**config.mk**
```make
export PLATFORM = ihp-sg13g2
export DESIGN_NAME = vending_machine_multi
export DESIGN_NICKNAME = d
export VERILOG_FILES = /design/src/rtl/vending_machine_multi.sv
export SDC_FILE = /design/constraint.sdc
export NUM_CORES = 1
export LEC_CHECK = 0
export BUFFER_PORTS_ARGS = -buffer_cell sg13g2_buf_2
export CAP_MARGIN = 20
export CELL_PAD_IN_SITES_DETAIL_PLACEMENT = 1
export CELL_PAD_IN_SITES_GLOBAL_PLACEMENT = 1
export CORE_MARGIN = 24
export CORE_UTILIZATION = 25
export CTS_CLUSTER_DIAMETER = 50
export DETAILED_ROUTE_END_ITERATION = 8
export PLACE_DENSITY = 0.51
export REMOVE_ABC_BUFFERS = 1
export SLEW_MARGIN = 5
export SYNTH_ARGS = -nofsm -noshare
export SYNTH_HDL_FRONTEND = slang
export SYNTH_SLANG_ARGS = --single-unit
export TNS_END_PERCENT = 20
```
**constraint.sdc**
```tcl
create_clock -name clk -period 2.3 [get_ports clk]
set_input_delay 0.115 -clock clk [delete_from_list [all_inputs] [get_ports clk]]
set_output_delay 0.115 -clock clk [all_outputs]
set_load 0.01 [all_outputs]
```
**src/rtl/vending_machine_multi.sv**
```systemverilog
// Multi-item vending controller: coin credit, per-item stock, vend and chunked change payout.
// Define VM_TIMEOUT_EN to refund credit automatically after TIMEOUT_CYC idle cycles in CREDIT.
module vending_machine_multi #(
    parameter int                         NUM_ITEMS   = 4,
    parameter int                         SEL_W       = 2,
    parameter int                         AMT_W       = 8,
    parameter logic [NUM_ITEMS*AMT_W-1:0] PRICES      = {8'd30, 8'd50, 8'd20, 8'd40},
    parameter int                         STOCK_W     = 4,
    parameter int                         STOCK_INIT  = 5,
    parameter int                         CHANGE_UNIT = 10,
    parameter int                         TIMEOUT_CYC = 16
) (
    input  logic                 clk,
    input  logic                 rst_n,
    input  logic                 coin_valid,
    input  logic [AMT_W-1:0]     coin_value,
    input  logic                 sel_valid,
    input  logic [SEL_W-1:0]     sel_item,
    input  logic                 cancel,
    input  logic                 restock,
    output logic [AMT_W-1:0]     credit,
    output logic                 busy,
    output logic                 vend_valid,
    output logic [SEL_W-1:0]     vend_item,
    output logic                 change_valid,
    output logic [AMT_W-1:0]     change_amt,
    output logic                 coin_reject,
    output logic                 err,
    output logic                 timeout,
    output logic [NUM_ITEMS-1:0] sold_out,
    output logic [15:0]          total_sales
);

    // state  | meaning
    // IDLE   | no credit, waiting for a coin
    // CREDIT | holding credit, accepting coins / selection / cancel
    // VEND   | one cycle: dispense, charge price, count sale
    // CHANGE | paying out remaining credit in CHANGE_UNIT chunks
    typedef enum logic [1:0] {IDLE, CREDIT, VEND, CHANGE} state_t;

    localparam logic [AMT_W-1:0]   UNIT      = AMT_W'(CHANGE_UNIT);
    localparam logic [STOCK_W-1:0] STOCK_RST = STOCK_W'(STOCK_INIT);

    state_t             state, state_nxt;
    logic [STOCK_W-1:0] stock [NUM_ITEMS];
    logic [AMT_W-1:0]   credit_nxt, change_amt_nxt, change_chunk;
    logic [AMT_W-1:0]   sel_price, vend_price;
    logic [STOCK_W-1:0] sel_stock;
    logic               sel_hit, dec_en;
    logic               vend_valid_nxt, change_valid_nxt, coin_reject_nxt, err_nxt;
    logic [SEL_W-1:0]   vend_item_nxt;
    logic [15:0]        total_sales_nxt;
    logic [AMT_W:0]     coin_sum;

    always_comb begin
        sel_price  = '0;
        vend_price = '0;
        sel_stock  = '0;
        sel_hit    = 1'b0;
        for (int i = 0; i < NUM_ITEMS; i++) begin
            if (sel_item == SEL_W'(i)) begin
                sel_price = PRICES[i*AMT_W +: AMT_W];
                sel_stock = stock[i];
                sel_hit   = 1'b1;
            end
            if (vend_item == SEL_W'(i))
                vend_price = PRICES[i*AMT_W +: AMT_W];
            sold_out[i] = (stock[i] == '0);
        end
    end

    assign busy         = (state == VEND) || (state == CHANGE);
    assign change_chunk = (credit > UNIT) ? UNIT : credit;
    assign coin_sum     = {1'b0, credit} + {1'b0, coin_value};

`ifdef VM_TIMEOUT_EN
    localparam int TMR_W = $clog2(TIMEOUT_CYC + 1);
    logic [TMR_W-1:0] tmr;
    logic             timeout_nxt;

    // Reloads outside CREDIT or on any activity, so only uninterrupted idle time counts.
    always_ff @(posedge clk or negedge rst_n) begin
        if (!rst_n)
            tmr <= TMR_W'(TIMEOUT_CYC - 1);
        else if (state != CREDIT || coin_valid || sel_valid || cancel)
            tmr <= TMR_W'(TIMEOUT_CYC - 1);
        else if (tmr != '0)
            tmr <= tmr - TMR_W'(1);
    end
`endif

    always_comb begin
        state_nxt        = state;
        credit_nxt       = credit;
        vend_valid_nxt   = 1'b0;
        vend_item_nxt    = vend_item;
        change_valid_nxt = 1'b0;
        change_amt_nxt   = '0;
        coin_reject_nxt  = 1'b0;
        err_nxt          = 1'b0;
        total_sales_nxt  = total_sales;
        dec_en           = 1'b0;
`ifdef VM_TIMEOUT_EN
        timeout_nxt      = 1'b0;
`endif
        case (state)
            IDLE, CREDIT: begin
                if (cancel) begin
                    coin_reject_nxt = coin_valid;
                    if (state == CREDIT)
                        state_nxt = CHANGE;
                end else if (sel_valid) begin
                    coin_reject_nxt = coin_valid;
                    if (state == CREDIT && sel_hit && credit >= sel_price && sel_stock != '0) begin
                        state_nxt      = VEND;
                        vend_valid_nxt = 1'b1;
                        vend_item_nxt  = sel_item;
                    end else begin
                        err_nxt = 1'b1;
                    end
                end else if (coin_valid) begin
                    if (coin_sum[AMT_W]) begin
                        coin_reject_nxt = 1'b1;
                    end else begin
                        credit_nxt = coin_sum[AMT_W-1:0];
                        state_nxt  = CREDIT;
                    end
                end
`ifdef VM_TIMEOUT_EN
                else if (state == CREDIT && tmr == '0) begin
                    timeout_nxt = 1'b1;
                    state_nxt   = CHANGE;
                end
`endif
            end
            VEND: begin
                coin_reject_nxt = coin_valid;
                credit_nxt      = credit - vend_price;
                total_sales_nxt = total_sales + 16'(vend_price);
                dec_en          = 1'b1;
                state_nxt       = (credit != vend_price) ? CHANGE : IDLE;
            end
            CHANGE: begin
                coin_reject_nxt = coin_valid;
                if (credit != '0) begin
                    change_valid_nxt = 1'b1;
                    change_amt_nxt   = change_chunk;
                    credit_nxt       = credit - change_chunk;
                end
                if (credit <= UNIT)
                    state_nxt = IDLE;
            end
            default: state_nxt = IDLE;
        endcase
    end

    always_ff @(posedge clk or negedge rst_n) begin
        if (!rst_n) begin
            state        <= IDLE;
            credit       <= '0;
            vend_valid   <= 1'b0;
            vend_item    <= '0;
            change_valid <= 1'b0;
            change_amt   <= '0;
            coin_reject  <= 1'b0;
            err          <= 1'b0;
            total_sales  <= '0;
        end else begin
            state        <= state_nxt;
            credit       <= credit_nxt;
            vend_valid   <= vend_valid_nxt;
            vend_item    <= vend_item_nxt;
            change_valid <= change_valid_nxt;
            change_amt   <= change_amt_nxt;
            coin_reject  <= coin_reject_nxt;
            err          <= err_nxt;
            total_sales  <= total_sales_nxt;
        end
    end

    // Restock takes precedence over the decrement of a vend landing on the same edge.
    always_ff @(posedge clk or negedge rst_n) begin
        if (!rst_n) begin
            for (int i = 0; i < NUM_ITEMS; i++)
                stock[i] <= STOCK_RST;
        end else begin
            for (int i = 0; i < NUM_ITEMS; i++) begin
                if (restock)
                    stock[i] <= STOCK_RST;
                else if (dec_en && vend_item == SEL_W'(i))
                    stock[i] <= stock[i] - STOCK_W'(1);
            end
        end
    end

`ifdef VM_TIMEOUT_EN
    always_ff @(posedge clk or negedge rst_n) begin
        if (!rst_n)
            timeout <= 1'b0;
        else
            timeout <= timeout_nxt;
    end
`else
    assign timeout = 1'b0;
`endif

endmodule

```
Word level (Yosys, flattened, before mapping)
Cells that the tools add are included.
Widths: inputs -> output; s select.
{"block": "totals", "reg_bits": 56, "in_bits": 16, "word_cells": 129}
{"block": "classes", "addsub": 8, "order_cmp": 3, "n_eq_ne": 20, "muxes": 58, "bitwise": 1, "reduce_logical": 26}
{"operator": "$mux 8", "n": 13}
{"operator": "$mux 4", "n": 12}
{"operator": "$pmux 8 s3", "n": 1}
{"operator": "$mux 1", "n": 19}
{"operator": "$mux 6", "n": 3}
{"operator": "$add 16x8->16", "n": 1}
{"operator": "$logic_not 4->1", "n": 4}
{"operator": "$mux 2", "n": 8}
{"operator": "$sub 4x1->4 const B", "n": 4}
{"operator": "$sub 8x8->8", "n": 2}
{"operator": "$eq 2x2->1 const B", "n": 6}
{"operator": "$ne 4x4->1 const B", "n": 3}
{"operator": "$reduce_and 5->1", "n": 2}
{"operator": "$add 8x8->9", "n": 1}
{"operator": "$ge 8x8->1", "n": 1}
{"operator": "$gt 8x4->1 const B", "n": 1}
{"operator": "$le 8x4->1 const B", "n": 1}
{"operator": "$ne 2x2->1 const B", "n": 4}
{"operator": "$ne 8x8->1", "n": 1}
{"operator": "$reduce_bool 2->1", "n": 4}
{"operator": "$reduce_bool 8->1", "n": 1}
{"operator": "$logic_and 1x1->1", "n": 7}
{"operator": "$eq 2x1->1 const B", "n": 3}
{"operator": "$logic_not 2->1", "n": 3}
{"operator": "9 further kinds", "n": 11}

Longest topological paths before layout
Gate-level depths: netlist of the first run.
{"block": "logic_depth", "word_depth": 12, "ltp_mapped": 11}

Worst setup path before layout of the first run
Ideal clock, no wire load.
{"block": "synth_path", "path_type": "flip-flop to flip-flop", "start": "register credit[0]", "end": "register credit[3]", "setup_ps": 128, "arrival_time_ps": 1287, "t_required_ps": 2172, "slack_ps": 885, "path_stages_with_launch": 11, "cell_sequence": "dfrbpq_1 > buf_8 > a21oi_2 > a21oi_2 > a221oi_1 > or3_1 > and4_1 > buf_8 > o21ai_1 > xor2_1 > o21ai_1"}
{"block": "synth_via", "elab_chain_len": 6}
{"element": "start, declared", "line": "21", "text": "output logic [AMT_W-1:0] credit,"}
{"element": "start signal, assigned", "line": "170", "text": "credit <= credit_nxt;"}
{"element": "parallel branches: the longest is 6 deep, another holds $gt 8x4->1"}
Several ways; the timed one is not identified. The select of a mux whose other input is x is not followed.
A chain may end at the register's enable or synchronous reset.

Worst setup path in the final report of the first run
{"block": "layout_path", "start": "register credit[1]", "end": "register credit[2]"}
Same word-level chain as after synthesis.

==> results of run 1 <==
==> logic make-up (layout without fill, tap and decap cells) <==
logic type      after synthesis  count (layout)  synth area share (%)
compound gates               82              82                  11.9
xor+xnor                     51              51                  11.2
buf+inv                      64             123                  10.8
flops                        51              51                  37.7
mux                           4               4                  1.40
other cells                   1               6                 0.110
simple gates                199             199                  26.9
==> layout make-up <==
class | count | area (µm²) | area share, %
tie | 6 | 43.5 | 0.617
multi-input combinational | 336 | 3400 | 48.2
clock inverter | 5 | 27.2 | 0.386
clock buffer | 9 | 212 | 3.01
timing repair buffer | 89 | 749 | 10.6
sequential | 51 | 2500 | 35.4
inverter | 20 | 129 | 1.82
==> routing by layer <==
layer	vias to the layer above	GRT usage, %	part of all wire, %
Metal1	1688	-	-
Metal2	1498	11.3	52
Metal3	29	7.77	47
Metal4	0	0	0.69
Metal5	-	0	0
==> worst max-delay path, cell delays in order (launching register included) <==
cell and delay, ns:
dfrbpq_1 0.25, buf_1 0.14, inv_4 0.06, a21oi_2 0.07, a221oi_1 0.34, or3_1 0.21, and4_1 0.24, nor2_1 0.12
or3_1 0.17, nand3_1 0.05
==> state kept, by name (all words and copies together), names as in the netlist <==
register	cells
err	1
credit	8
change_valid	1
stock	16
vend_valid	1
vend_item	2
state	2
total_sales	15
change_amt	4
coin_reject	1
==> worst paths after layout <==
check	from	end	slack, ns
setup / recovery	credit[1]$_DFFE_PN0P_	credit[2]$_DFFE_PN0P_	0.53
hold / removal	restock	stock[7]$_DFFE_PN0P_	0.06
setup reg to reg	credit[1]$_DFFE_PN0P_	credit[2]$_DFFE_PN0P_	0.53
hold reg to reg	total_sales[15]$_DFFE_PN0P_	total_sales[15]$_DFFE_PN0P_	0.28
max in group asynchronous	rst_n	change_amt[2]$_DFF_PN0_	1.49
min in group asynchronous	rst_n	stock[15]$_DFFE_PN0P_	0.18
==> power by group <==
part           internal (mW)  switching, mW
registers               1.54          0.187
clock network          0.295          0.238
logic                  0.722           1.08
==> cells in the mapped netlist, types with 3 or more instances <==
library cell | instances | area, µm²
buf_8 | 9 | 212
nor2b_1 | 8 | 72.6
or2_1 | 10 | 90.7
or3_1 | 6 | 76.2
nor4_1 | 9 | 98.0
a22oi_1 | 9 | 97.6
inv_1 | 17 | 92.5
nand3_1 | 32 | 290
and2_1 | 7 | 63.5
buf_4 | 4 | 58.1
buf_1 | 21 | 152
and3_1 | 3 | 38.1
o21ai_1 | 42 | 381
xnor2_1 | 30 | 435
xor2_1 | 21 | 305
buf_2 | 8 | 72.6
nand2_1 | 38 | 276
nand4_1 | 12 | 131
dfrbpq_1 | 51 | 2500
nor2_1 | 44 | 319
mux2_1 | 3 | 54.4
nor3_1 | 13 | 118
a21oi_1 | 25 | 227
nand2b_1 | 8 | 72.6
==> per-stage QoR <==
step | instance area (µm²) | total power [mW] | utilization, % | setup WS, ns | std cells
6_report | 7060 | 4.06 | 27.3 | 0.525 | 516
5_1_grt | 7060 | 4.40 | 27.3 | 0.353 | 516
4_1_cts | 7060 | 4.12 | 27.3 | 0.504 | 516
3_5_place_dp | 6820 | 3.57 | 26.4 | 0.525 | 502
3_3_place_gp | 6820 | 3.55 | 26.4 | 0.563 | 502
2_1_floorplan | 6070 | 2.87 | - | 0.752 | 413
==> summary.md, run 1 <==
| Metric | Value |
|---|---|
| WL Metal4 | `106 µm` |
| DRT iter0 DRCs | `115` |
| Row cnt | `42` |
| Fin crit period | `1.77 ns` |
| Total I/O pin count | `60` |
| WL Metal2 | `8000 µm` |
| Hold buffers post-CTS | `0` |
| Num CTS Buffers | `9` |
| Residual DRC count | `0` |
| Setup violations, final | `0` |
| Die Ht | `211 µm` |
| Clock skew | `0.00444 ns` |
| Tapcell count | `0` |
| Setup Buffers After CTS | `0` |
| Post-Synthesis Cell Area | `6620 µm²` |
| Min Hold Slack | `0.0615 ns` |
| Core area | `25800 µm²` |
| P_leak | `1150 nW` |
| Area Growth Syn to Fin | `6.63%` |
| CTS resizes | `0` |
| Synth Warn # | `1` |
| Peak supply drop | `3.84 mV` |
| Starting Density | `25.6%` |
| Placer Congestion | `0.499` |
| RSZ-0062 raised after global routing | `false` |
| Commonest non-fill, non-tap cell in the layout | `buf_2` |
| Synth Register Bits | `51` |
| Type of origin of the critical path | `flip-flop` |
| Num Clock Sinks | `51` |
| Worst EP required | `2.36 ns` |
| Clk Latency, worst-skew pair | `0.18 ns` |
| Fmax | `563 MHz` |
| Hold/Removal Path Class | `in -> reg` |
| CP arrival | `1.84 ns` |
| Share of cells above drive strength 1 | `14.7%` |
| # port buffers | `53` |
| TritonRoute pass-1 iters | `4` |
| Rel. slew slack | `83.8%` |
| Setup TNS | `0 ns` |
| Final Max Slew Viols | `0` |
| CTS Buffer Depth | `2` |
| DRT antenna net count | `0` |
| Unique cell type count in the Yosys netlist | `40` |
| TritonCTS clock tree | `done` |
| Die Wd | `211 µm` |
| Worst-Margin Slew | `0.407 ns` |
| DR vias/cell | `6.23` |
| Fin crit share | `77.2%` |
| Layout Nets | `529` |
| Full die area | `44400 µm²` |
| Setup CP Type | `reg -> reg` |
| # diodes | `0` |
| CP Capture Type | `flip-flop` |
| Largest net degree at the start of global routing | `9` |
| Via count | `3215` |
| Hold Path Cell Cnt | `2` |
| Vias in the first global route | `3404` |
| R2R cell count | `9` |
| Initial antenna violation count | `0` |
| Total track usage | `4.68%` |
| Root buf cell | `buf_8` |
| CP Max Fanout | `8` |
| Clock H-tree levels | `3` |
| Syn Inst Count | `452` |
| Run status | `completed` |
| First-pass GRT wire length | `23800 µm` |
| Power per cell area | `575 nW/µm²` |
| Seq/Total Area, Yosys | `37.7%` |
| CTS clk-pin slew, worst paths | `0.03 ns` |
| Final Hold Fails | `0` |
| Wire per inst | `29.6 µm` |
| Final WL | `15300 µm` |
| Avg Inst Size Synth | `14.6 µm²` |
| Metal3 wire length | `7170 µm` |
| DPL Wire Length | `12100 µm` |
| Max cap viols | `0` |
| Top_reg_cell synth | `dfrbpq_1` |
| Most frequent cells in the layout | `buf_2, dfrbpq_1, nor2_1` |
| FILL cells | `1953` |
| Max-fanout violation count | `0` |
| Gr ovfl total | `0` |
Power figures use the tool's default switching activity.
==> inputs of run 2 (changes only) <==
- ABC_AREA: default -> 1
- PLACE_DENSITY: 0.51 -> 0.53
- clock period: 2.3 -> 1.8 ns (I/O delays scaled with it)
==> summary.md, run 2 <==
| Metric | Value |
|---|---|
| Most frequent cells in the layout | `nand2_1, nor2_1, inv_1` |
| CP Max Fanout | `6 (-2)` |
| Wire per inst | `26.0 µm (-12%)` |
| Num Clock Sinks | `51 (unchanged)` |
| Sequential Power Share | `43.0% (+0.5 points)` |
| Final core occ | `29.9% (+2.6 points)` |
| Row cnt | `39 (-7.1%)` |
| Clock skew | `0.00350 ns (-0.000945 ns)` |
| Residual DRC count | `0 (unchanged)` |
| Avg Inst Size Synth | `13.3 µm² (-9.0%)` |
| Most frequent cell after synthesis | `nand2_1` |
| CP Capture Type | `flip-flop` |
| Crit-path slowest cell | `dfrbpq_2` |
| Tapcell count | `0 (unchanged)` |
| Sw Share | `35.9% (-1.2 points)` |
| CP arrival | `1.75 ns (-0.09 ns)` |
| Total track usage | `4.75% (+0.069 points)` |
| P_leak | `949 nW (-18%)` |
| Xor-xnor portion of the synthesized cell area | `6.42% (-4.8 points)` |
| Largest register FFs | `16 (unchanged)` |
| Area of the multi-input gates | `2730 µm² (-20%)` |
| Num CTS Buffers | `9 (unchanged)` |
| Syn Inst Count | `424 (-6.2%)` |
| Share of cells above drive strength 1 | `15.5% (+0.76 points)` |
| Crit-path max cell delay | `0.23 ns (-0.11 ns)` |
| DPL Wire Length | `11200 µm (-7.4%)` |
| First-pass GRT wire length | `21100 µm (-11%)` |
| Largest net degree at the start of global routing | `9 (unchanged)` |
| Top reg by flops | `stock` |
| Core area | `22100 µm² (-14%)` |
| Max cap viols | `0 (unchanged)` |
| Largest family of logic cells by synthesized area | `simple AND/OR/NAND/NOR gates` |
| Top post-synthesis cells by count | `nand2_1, nor2_1, inv_1` |
| Fraction of the mapped netlist area in compound gates | `10.9% (-0.97 points)` |
| DRT antenna net count | `0 (unchanged)` |
| Commonest non-fill, non-tap cell in the layout | `nand2_1` |
| Hold Path Cell Cnt | `3 (+1)` |
| Min Hold Slack | `0.110 ns (+0.0487 ns)` |
| Total I/O pin count | `60 (unchanged)` |
| Sequential cell area | `2500 µm² (+0.15%)` |
| Peak supply drop | `15.3 mV (+300%)` |
| Fmax | `593 MHz (+5.3%)` |
| Top_reg_cell synth | `dfrbpq_1` |
| Clock H-tree levels | `3 (unchanged)` |
| CTS clk-pin slew, worst paths | `0.03 ns (about the same)` |
| Setup CP Type | `reg -> reg` |
| CTS Buffer Depth | `2 (unchanged)` |
| Die Wd | `198 µm (-5.9%)` |
| Hold Crit Endpoint | `coin_reject$_DFF_PN0_` |
| R2R cell count | `14 (+5)` |
| TritonRoute pass-1 iters | `4 (unchanged)` |
| Full die area | `39400 µm² (-11%)` |
| Via count | `2937 (-8.6%)` |
| Fin crit period | `1.69 ns (-0.0887 ns)` |
| Switching power | `1.79 mW (+19%)` |
| Unique cell type count in the Yosys netlist | `26 (-35%)` |
| Synth Warn # | `1 (unchanged)` |
| Post-Synthesis Cell Area | `5650 µm² (-15%)` |
| DRT iter0 DRCs | `87 (-24%)` |
| Internal | `3.20 mW (+25%)` |
| Final Hold Fails | `0 (unchanged)` |
| Most frequent CP cell | `nand2_1` |
| Clk Latency, worst-skew pair | `0.18 ns (about the same)` |
| Final Max Slew Viols | `0 (unchanged)` |
| Vias in the first global route | `3207 (-5.8%)` |
| Hold/Removal Path Class | `in -> reg` |
| Worst-Margin Slew | `0.307 ns (-0.100 ns)` |
| Top delay family on crit path | `simple AND/OR/NAND/NOR gates` |
| Reg-to-Reg Start | `vend_item[1]$_DFFE_PN0P_` |
| Multiplexer share of the synthesized area | `0% (-1.4 points)` |
| FF-to-FF End | `total_sales[14]$_DFFE_PN0P_` |
| Synth Register Bits | `51 (unchanged)` |
| Root buf cell | `buf_8` |
| RSZ-0062 raised after global routing | `true` |
| Power per cell area | `752 nW/µm² (+31%)` |
| Clk pwr share | `13.4% (+0.3 points)` |
| Die Ht | `198 µm (-5.9%)` |
| # diodes | `0 (unchanged)` |
| Rel. slew slack | `87.8% (+4.0 points)` |
| Finished Layout Cells | `523 (+1.4%)` |
| Placed cells | `503 (+0.20%)` |
| DR vias/cell | `5.62 (-9.9%)` |
| Largest registers | `stock (16), total_sales (15), credit (8)` |
| Starting Density | `25.5% (-0.10 points)` |
| Setup violations, final | `0 (unchanged)` |
| WP buf/inv | `1 (-1)` |
| # port buffers | `53 (unchanged)` |
| Fin crit share | `93.7% (+17 points)` |
| R2R setup slack | `0.11 ns (-0.41 ns)` |
| Type of origin of the critical path | `flip-flop` |
| Placer Congestion | `0.511 (+2.5%)` |
| Cell taking the most area after synthesis | `dfrbpq_1` |
| CP cell instances | `nand2_2 -> o21ai_1 -> a21oi_2 -> o21ai_1 -> nand2_2 -> nand2_1 -> nand4_1 -> nor3_2 -> nand3_1 -> buf_4 -> nor2_2 -> nand2_1 -> nand2_1 -> nand2_1` |
| FILL cells | `1664 (-15%)` |
| Post-synthesis simple-gate area fraction | `30.6% (+3.8 points)` |
| Max-fanout violation count | `0 (unchanged)` |
| Initial antenna violation count | `0 (unchanged)` |
| TritonCTS clock tree | `done` |
| Gr ovfl total | `0 (unchanged)` |
| Run status | `completed` |
| Synth area leaders | `dfrbpq_1, nand2_1, nor2_1` |
| Logic pwr share | `43.6% (-0.8 points)` |
| Seq/Total Area, Yosys | `44.2% (+6.5 points)` |
| Final WL | `13600 µm (-11%)` |
| Critical hold path startpoint | `coin_valid` |
| Layout Nets | `536 (+1.3%)` |
| Yosys top cell area share | `44.2% (+6.5 points)` |
| Area Growth Syn to Fin | `17.3%` |
| Worst EP required | `1.87 ns (-0.49 ns)` |
==> run 2: cell count changes after synthesis, sizes merged, moves of 9 or more <==
cell	before	now
nor4	10	0
or2	11	0
inv	20	56
o21ai	42	26
nor2	44	63
nand3	32	23
xor2	21	10
buf	44	13
nand2	39	74
xnor2	30	15
==> run 2: layout make-up <==
| type | instances | share of cell area [%] |
|---|---|---|
| Clock buffer | 9 | 3.20 |
| Multi-Input combinational cell | 303 | 41.2 |
| Sequential cell | 51 | 37.7 |
| Tie cell | 6 | 0.657 |
| Timing Repair Buffer | 93 | 12.2 |
| Inverter | 56 | 4.60 |
| Clock inverter | 5 | 0.410 |
==> run 2: worst max path at each step <==
stage	startpoint	endpoint	slack [ns]	depth (start not counted)
2_1_floorplan	vend_item[0]$_DFFE_PN0P_	total_sales[15]$_DFFE_PN0P_	0.06	12
3_3_place_gp	vend_item[1]$_DFFE_PN0P_	total_sales[14]$_DFFE_PN0P_	0.02	13
3_5_place_dp	vend_item[1]$_DFFE_PN0P_	total_sales[14]$_DFFE_PN0P_	-0.04	13
4_1_cts	vend_item[1]$_DFFE_PN0P_	total_sales[14]$_DFFE_PN0P_	0.05	13
5_1_grt	credit[1]$_DFFE_PN0P_	credit[1]$_DFFE_PN0P_	-0.03	17
6_report	vend_item[1]$_DFFE_PN0P_	total_sales[14]$_DFFE_PN0P_	0.11	14
==> run 2: repair_timing <==
item                                    in CTS  in global routing
gates cloned                                 0                  0
resized for setup                            0                 13
pin swaps                                    1                  3
setup buffers                                2                  4
endpoints found under the setup margin       2                 12
hold buffers                                 0                  0
==> run 2: per-layer routing <==
layer   vias to the layer above  routed length (µm)  GRT usage, %
Metal1                     1586                   -             -
Metal2                     1336                7120          11.1
Metal3                       15                6420          8.15
Metal4                        0                  71             0
Metal5                        -                   0             0
==> run 2: cells by family (layout without fill, tap and decap cells) <==
kind of cell	count (synthesis)	in the layout
simple gates	212	212
buf+inv	69	163
compound gates	66	66
flops	51	51
xor+xnor	25	25
other cells	1	6
==> run 2: worst reg2reg max path, stage by stage, from the launching register on <==
cell,delay [ns]
dfrbpq_2,0.23
nand2_2,0.07
o21ai_1,0.17
a21oi_2,0.11
o21ai_1,0.18
nand2_2,0.08
nand2_1,0.04
nand4_1,0.16
nor3_2,0.14
nand3_1,0.10
buf_4,0.10
nor2_2,0.05
nand2_1,0.06
nand2_1,0.04
nand2_1,0.04
==> run 2: power by group through the flow <==
stage	registers, mW	logic, mW	clock network [mW]
finish	2.14	2.17	0.670
global placement	2.16	2.11	0
detailed placement	2.16	2.11	0
CTS	2.15	2.12	0.695
global route	2.18	2.47	0.736
floorplan	2.21	1.27	0
==> run 2: stage by stage <==
stage,area (µm²),setup WS (ns),total power [mW],setup TNS (ns)
global route,6630,-0.0334,5.39,-0.108
global placement,6290,0.0242,4.26,0
finish,6630,0.114,4.99,0
CTS,6540,0.0498,4.96,0
detailed placement,6290,-0.0447,4.27,-0.0751
floorplan,5560,0.0582,3.48,0
==> inputs of run 3 (changes only) <==
- RECOVER_POWER: default -> 50
==> summary.md, run 3 (synthesis results as in run 2) <==
| Metric | Value |
|---|---|
| FILL cells | `1674 (+0.60%)` |
| Pwr Total | `4.96 mW (-0.60%)` |
| Gr ovfl total | `0 (unchanged)` |
| Largest registers | `stock (16), total_sales (15), credit (8)` |
| Sequential cell area | `2500 µm² (unchanged)` |
| Total track usage | `4.75% (unchanged)` |
| Most frequent cells in the layout | `nand2_1, nor2_1, inv_1` |
| Via count | `2936 (-0.034%)` |
| Clock skew | `0.00310 ns (-0.000391 ns)` |
| Residual DRC count | `0 (unchanged)` |
| Root buf cell | `buf_8` |
| Largest register FFs | `16 (unchanged)` |
| Setup violations, final | `0 (unchanged)` |
| First-pass GRT wire length | `21100 µm (unchanged)` |
| Row cnt | `39 (unchanged)` |
| Worst-Margin Slew | `0.307 ns (+0.00000787 ns)` |
| Top reg by flops | `stock` |
| Clk Latency, worst-skew pair | `0.18 ns (about the same)` |
| Rel. slew slack | `87.8% (about the same)` |
| P_leak | `949 nW (about the same)` |
| Peak supply drop | `15.4 mV (+0.26%)` |
| Type of origin of the critical path | `flip-flop` |
| DPL Wire Length | `11200 µm (unchanged)` |
| Layout Nets | `536 (unchanged)` |
| Max cap viols | `0 (unchanged)` |
| Die Ht | `198 µm (unchanged)` |
| Run status | `completed` |
| Initial antenna violation count | `0 (unchanged)` |
| # port buffers | `53 (unchanged)` |
| TritonCTS clock tree | `done` |
| Vias in the first global route | `3207 (unchanged)` |
| Full die area | `39400 µm² (unchanged)` |
| CP Max Fanout | `6 (unchanged)` |
| Die Wd | `198 µm (unchanged)` |
| Area of the multi-input gates | `2730 µm² (unchanged)` |
| Num CTS Buffers | `9 (unchanged)` |
| CTS Buffer Depth | `2 (unchanged)` |
| Fin crit period | `1.68 ns (-0.00656 ns)` |
| Wire per inst | `26.0 µm (-0.22%)` |
| Starting Density | `25.5% (unchanged)` |
| Power per cell area | `753 nW/µm² (+0.11%)` |
| Hold buffers post-CTS | `0 (unchanged)` |
| Fin crit share | `93.3% (-0.36 points)` |
| Hold/Removal Path Class | `in -> reg` |
| Final WL | `13600 µm (-0.22%)` |
| Commonest non-fill, non-tap cell in the layout | `nand2_1` |
| Placer Congestion | `0.511 (unchanged)` |
| Share of cells above drive strength 1 | `10.5% (-5.0 points)` |
| Area Growth Syn to Fin | `16.5%` |
| CP arrival | `1.75 ns (about the same)` |
| Setup CP Type | `reg -> reg` |
| DR vias/cell | `5.61 (about the same)` |
| Final Hold Fails | `0 (unchanged)` |
| Worst EP required | `1.87 ns (about the same)` |
| Finished Layout Cells | `523 (unchanged)` |
| RSZ-0062 raised after global routing | `true` |
| Clock H-tree levels | `3 (unchanged)` |
| DRT iter0 DRCs | `80 (-8.0%)` |
| Num Clock Sinks | `51 (unchanged)` |
| Max-fanout violation count | `0 (unchanged)` |
| Total I/O pin count | `60 (unchanged)` |
| Fmax | `595 MHz (+0.39%)` |
| Final Max Slew Viols | `0 (unchanged)` |
| Largest net degree at the start of global routing | `9 (unchanged)` |
| CTS clk-pin slew, worst paths | `0.03 ns (about the same)` |
| Tapcell count | `0 (unchanged)` |
| Core area | `22100 µm² (unchanged)` |
| DRT antenna net count | `0 (unchanged)` |
| Placed cells | `503 (unchanged)` |
| CP Capture Type | `flip-flop` |
| TritonRoute pass-1 iters | `4 (unchanged)` |
| # diodes | `0 (unchanged)` |
-- run 3: worst max-delay path, stage by stage, from the launching register on --
cell and delay, ns:
dfrbpq_2 0.23, nand2_2 0.07, o21ai_1 0.17, a21oi_2 0.11, o21ai_1 0.17, nand2_2 0.08
nand2_1 0.04, nand4_1 0.16, nor3_2 0.14, nand3_1 0.10, buf_4 0.10, nor2_2 0.05
nand2_1 0.06, nand2_1 0.04, nand2_1 0.04
-- run 3: final cells by class --
class	count	share of cell area (%)
multi-input cells	303	41.5
flip-flops and latches	51	38.0
repair buffers	93	11.6
inverters	56	4.63
clock buffers	9	3.22
tie cells	6	0.661
clock inverters	5	0.413
-- run 3: power breakdown --
group	switching, mW	internal, mW
combinational	1.31	0.830
clock	0.293	0.376
sequential	0.179	1.96
-- run 3: metrics by stage --
| stage | setup slack (ns) | hold WS [ns] | setup TNS (ns) | utilization (%) | instance area, µm² |
|---|---|---|---|---|---|
| floorplan | 0.0582 | 0.143 | 0 | - | 5560 |
| global placement | 0.0242 | 0.283 | 0 | 28.4 | 6290 |
| detailed placement | -0.0447 | 0.292 | -0.0751 | 28.4 | 6290 |
| CTS | 0.0498 | 0.0904 | 0 | 29.5 | 6540 |
| global route | -0.0334 | 0.0886 | -0.108 | 29.7 | 6580 |
| finish | 0.120 | 0.110 | 0 | 29.7 | 6580 |
-- run 3: path summary, 6_finish.rpt --
path	from	endpoint	slack [ns]	cells after the start
max in group asynchronous	rst_n	total_sales[6]$_DFFE_PN0P_	0.92	3
hold reg to reg	total_sales[9]$_DFFE_PN0P_	total_sales[9]$_DFFE_PN0P_	0.30	2
hold / removal	coin_valid	coin_reject$_DFF_PN0_	0.11	3
min in group asynchronous	rst_n	credit[3]$_DFFE_PN0P_	0.32	1
setup / recovery	vend_item[1]$_DFFE_PN0P_	total_sales[14]$_DFFE_PN0P_	0.12	14
setup reg to reg	vend_item[1]$_DFFE_PN0P_	total_sales[14]$_DFFE_PN0P_	0.12	14
-- run 3: routing by layer --
metal / wire length (µm) / global-route usage [%]
Metal5: 0 / 0
Metal2: 7130 / 11.1
Metal3: 6380 / 8.15
Metal4: 78 / 0
-- run 3: repair_timing --
item,CTS,global route
setup buffers,2,4
resized for setup,0,13
pin swaps,1,3
endpoints found under the hold margin,0,0
endpoints found under the setup margin,2,12
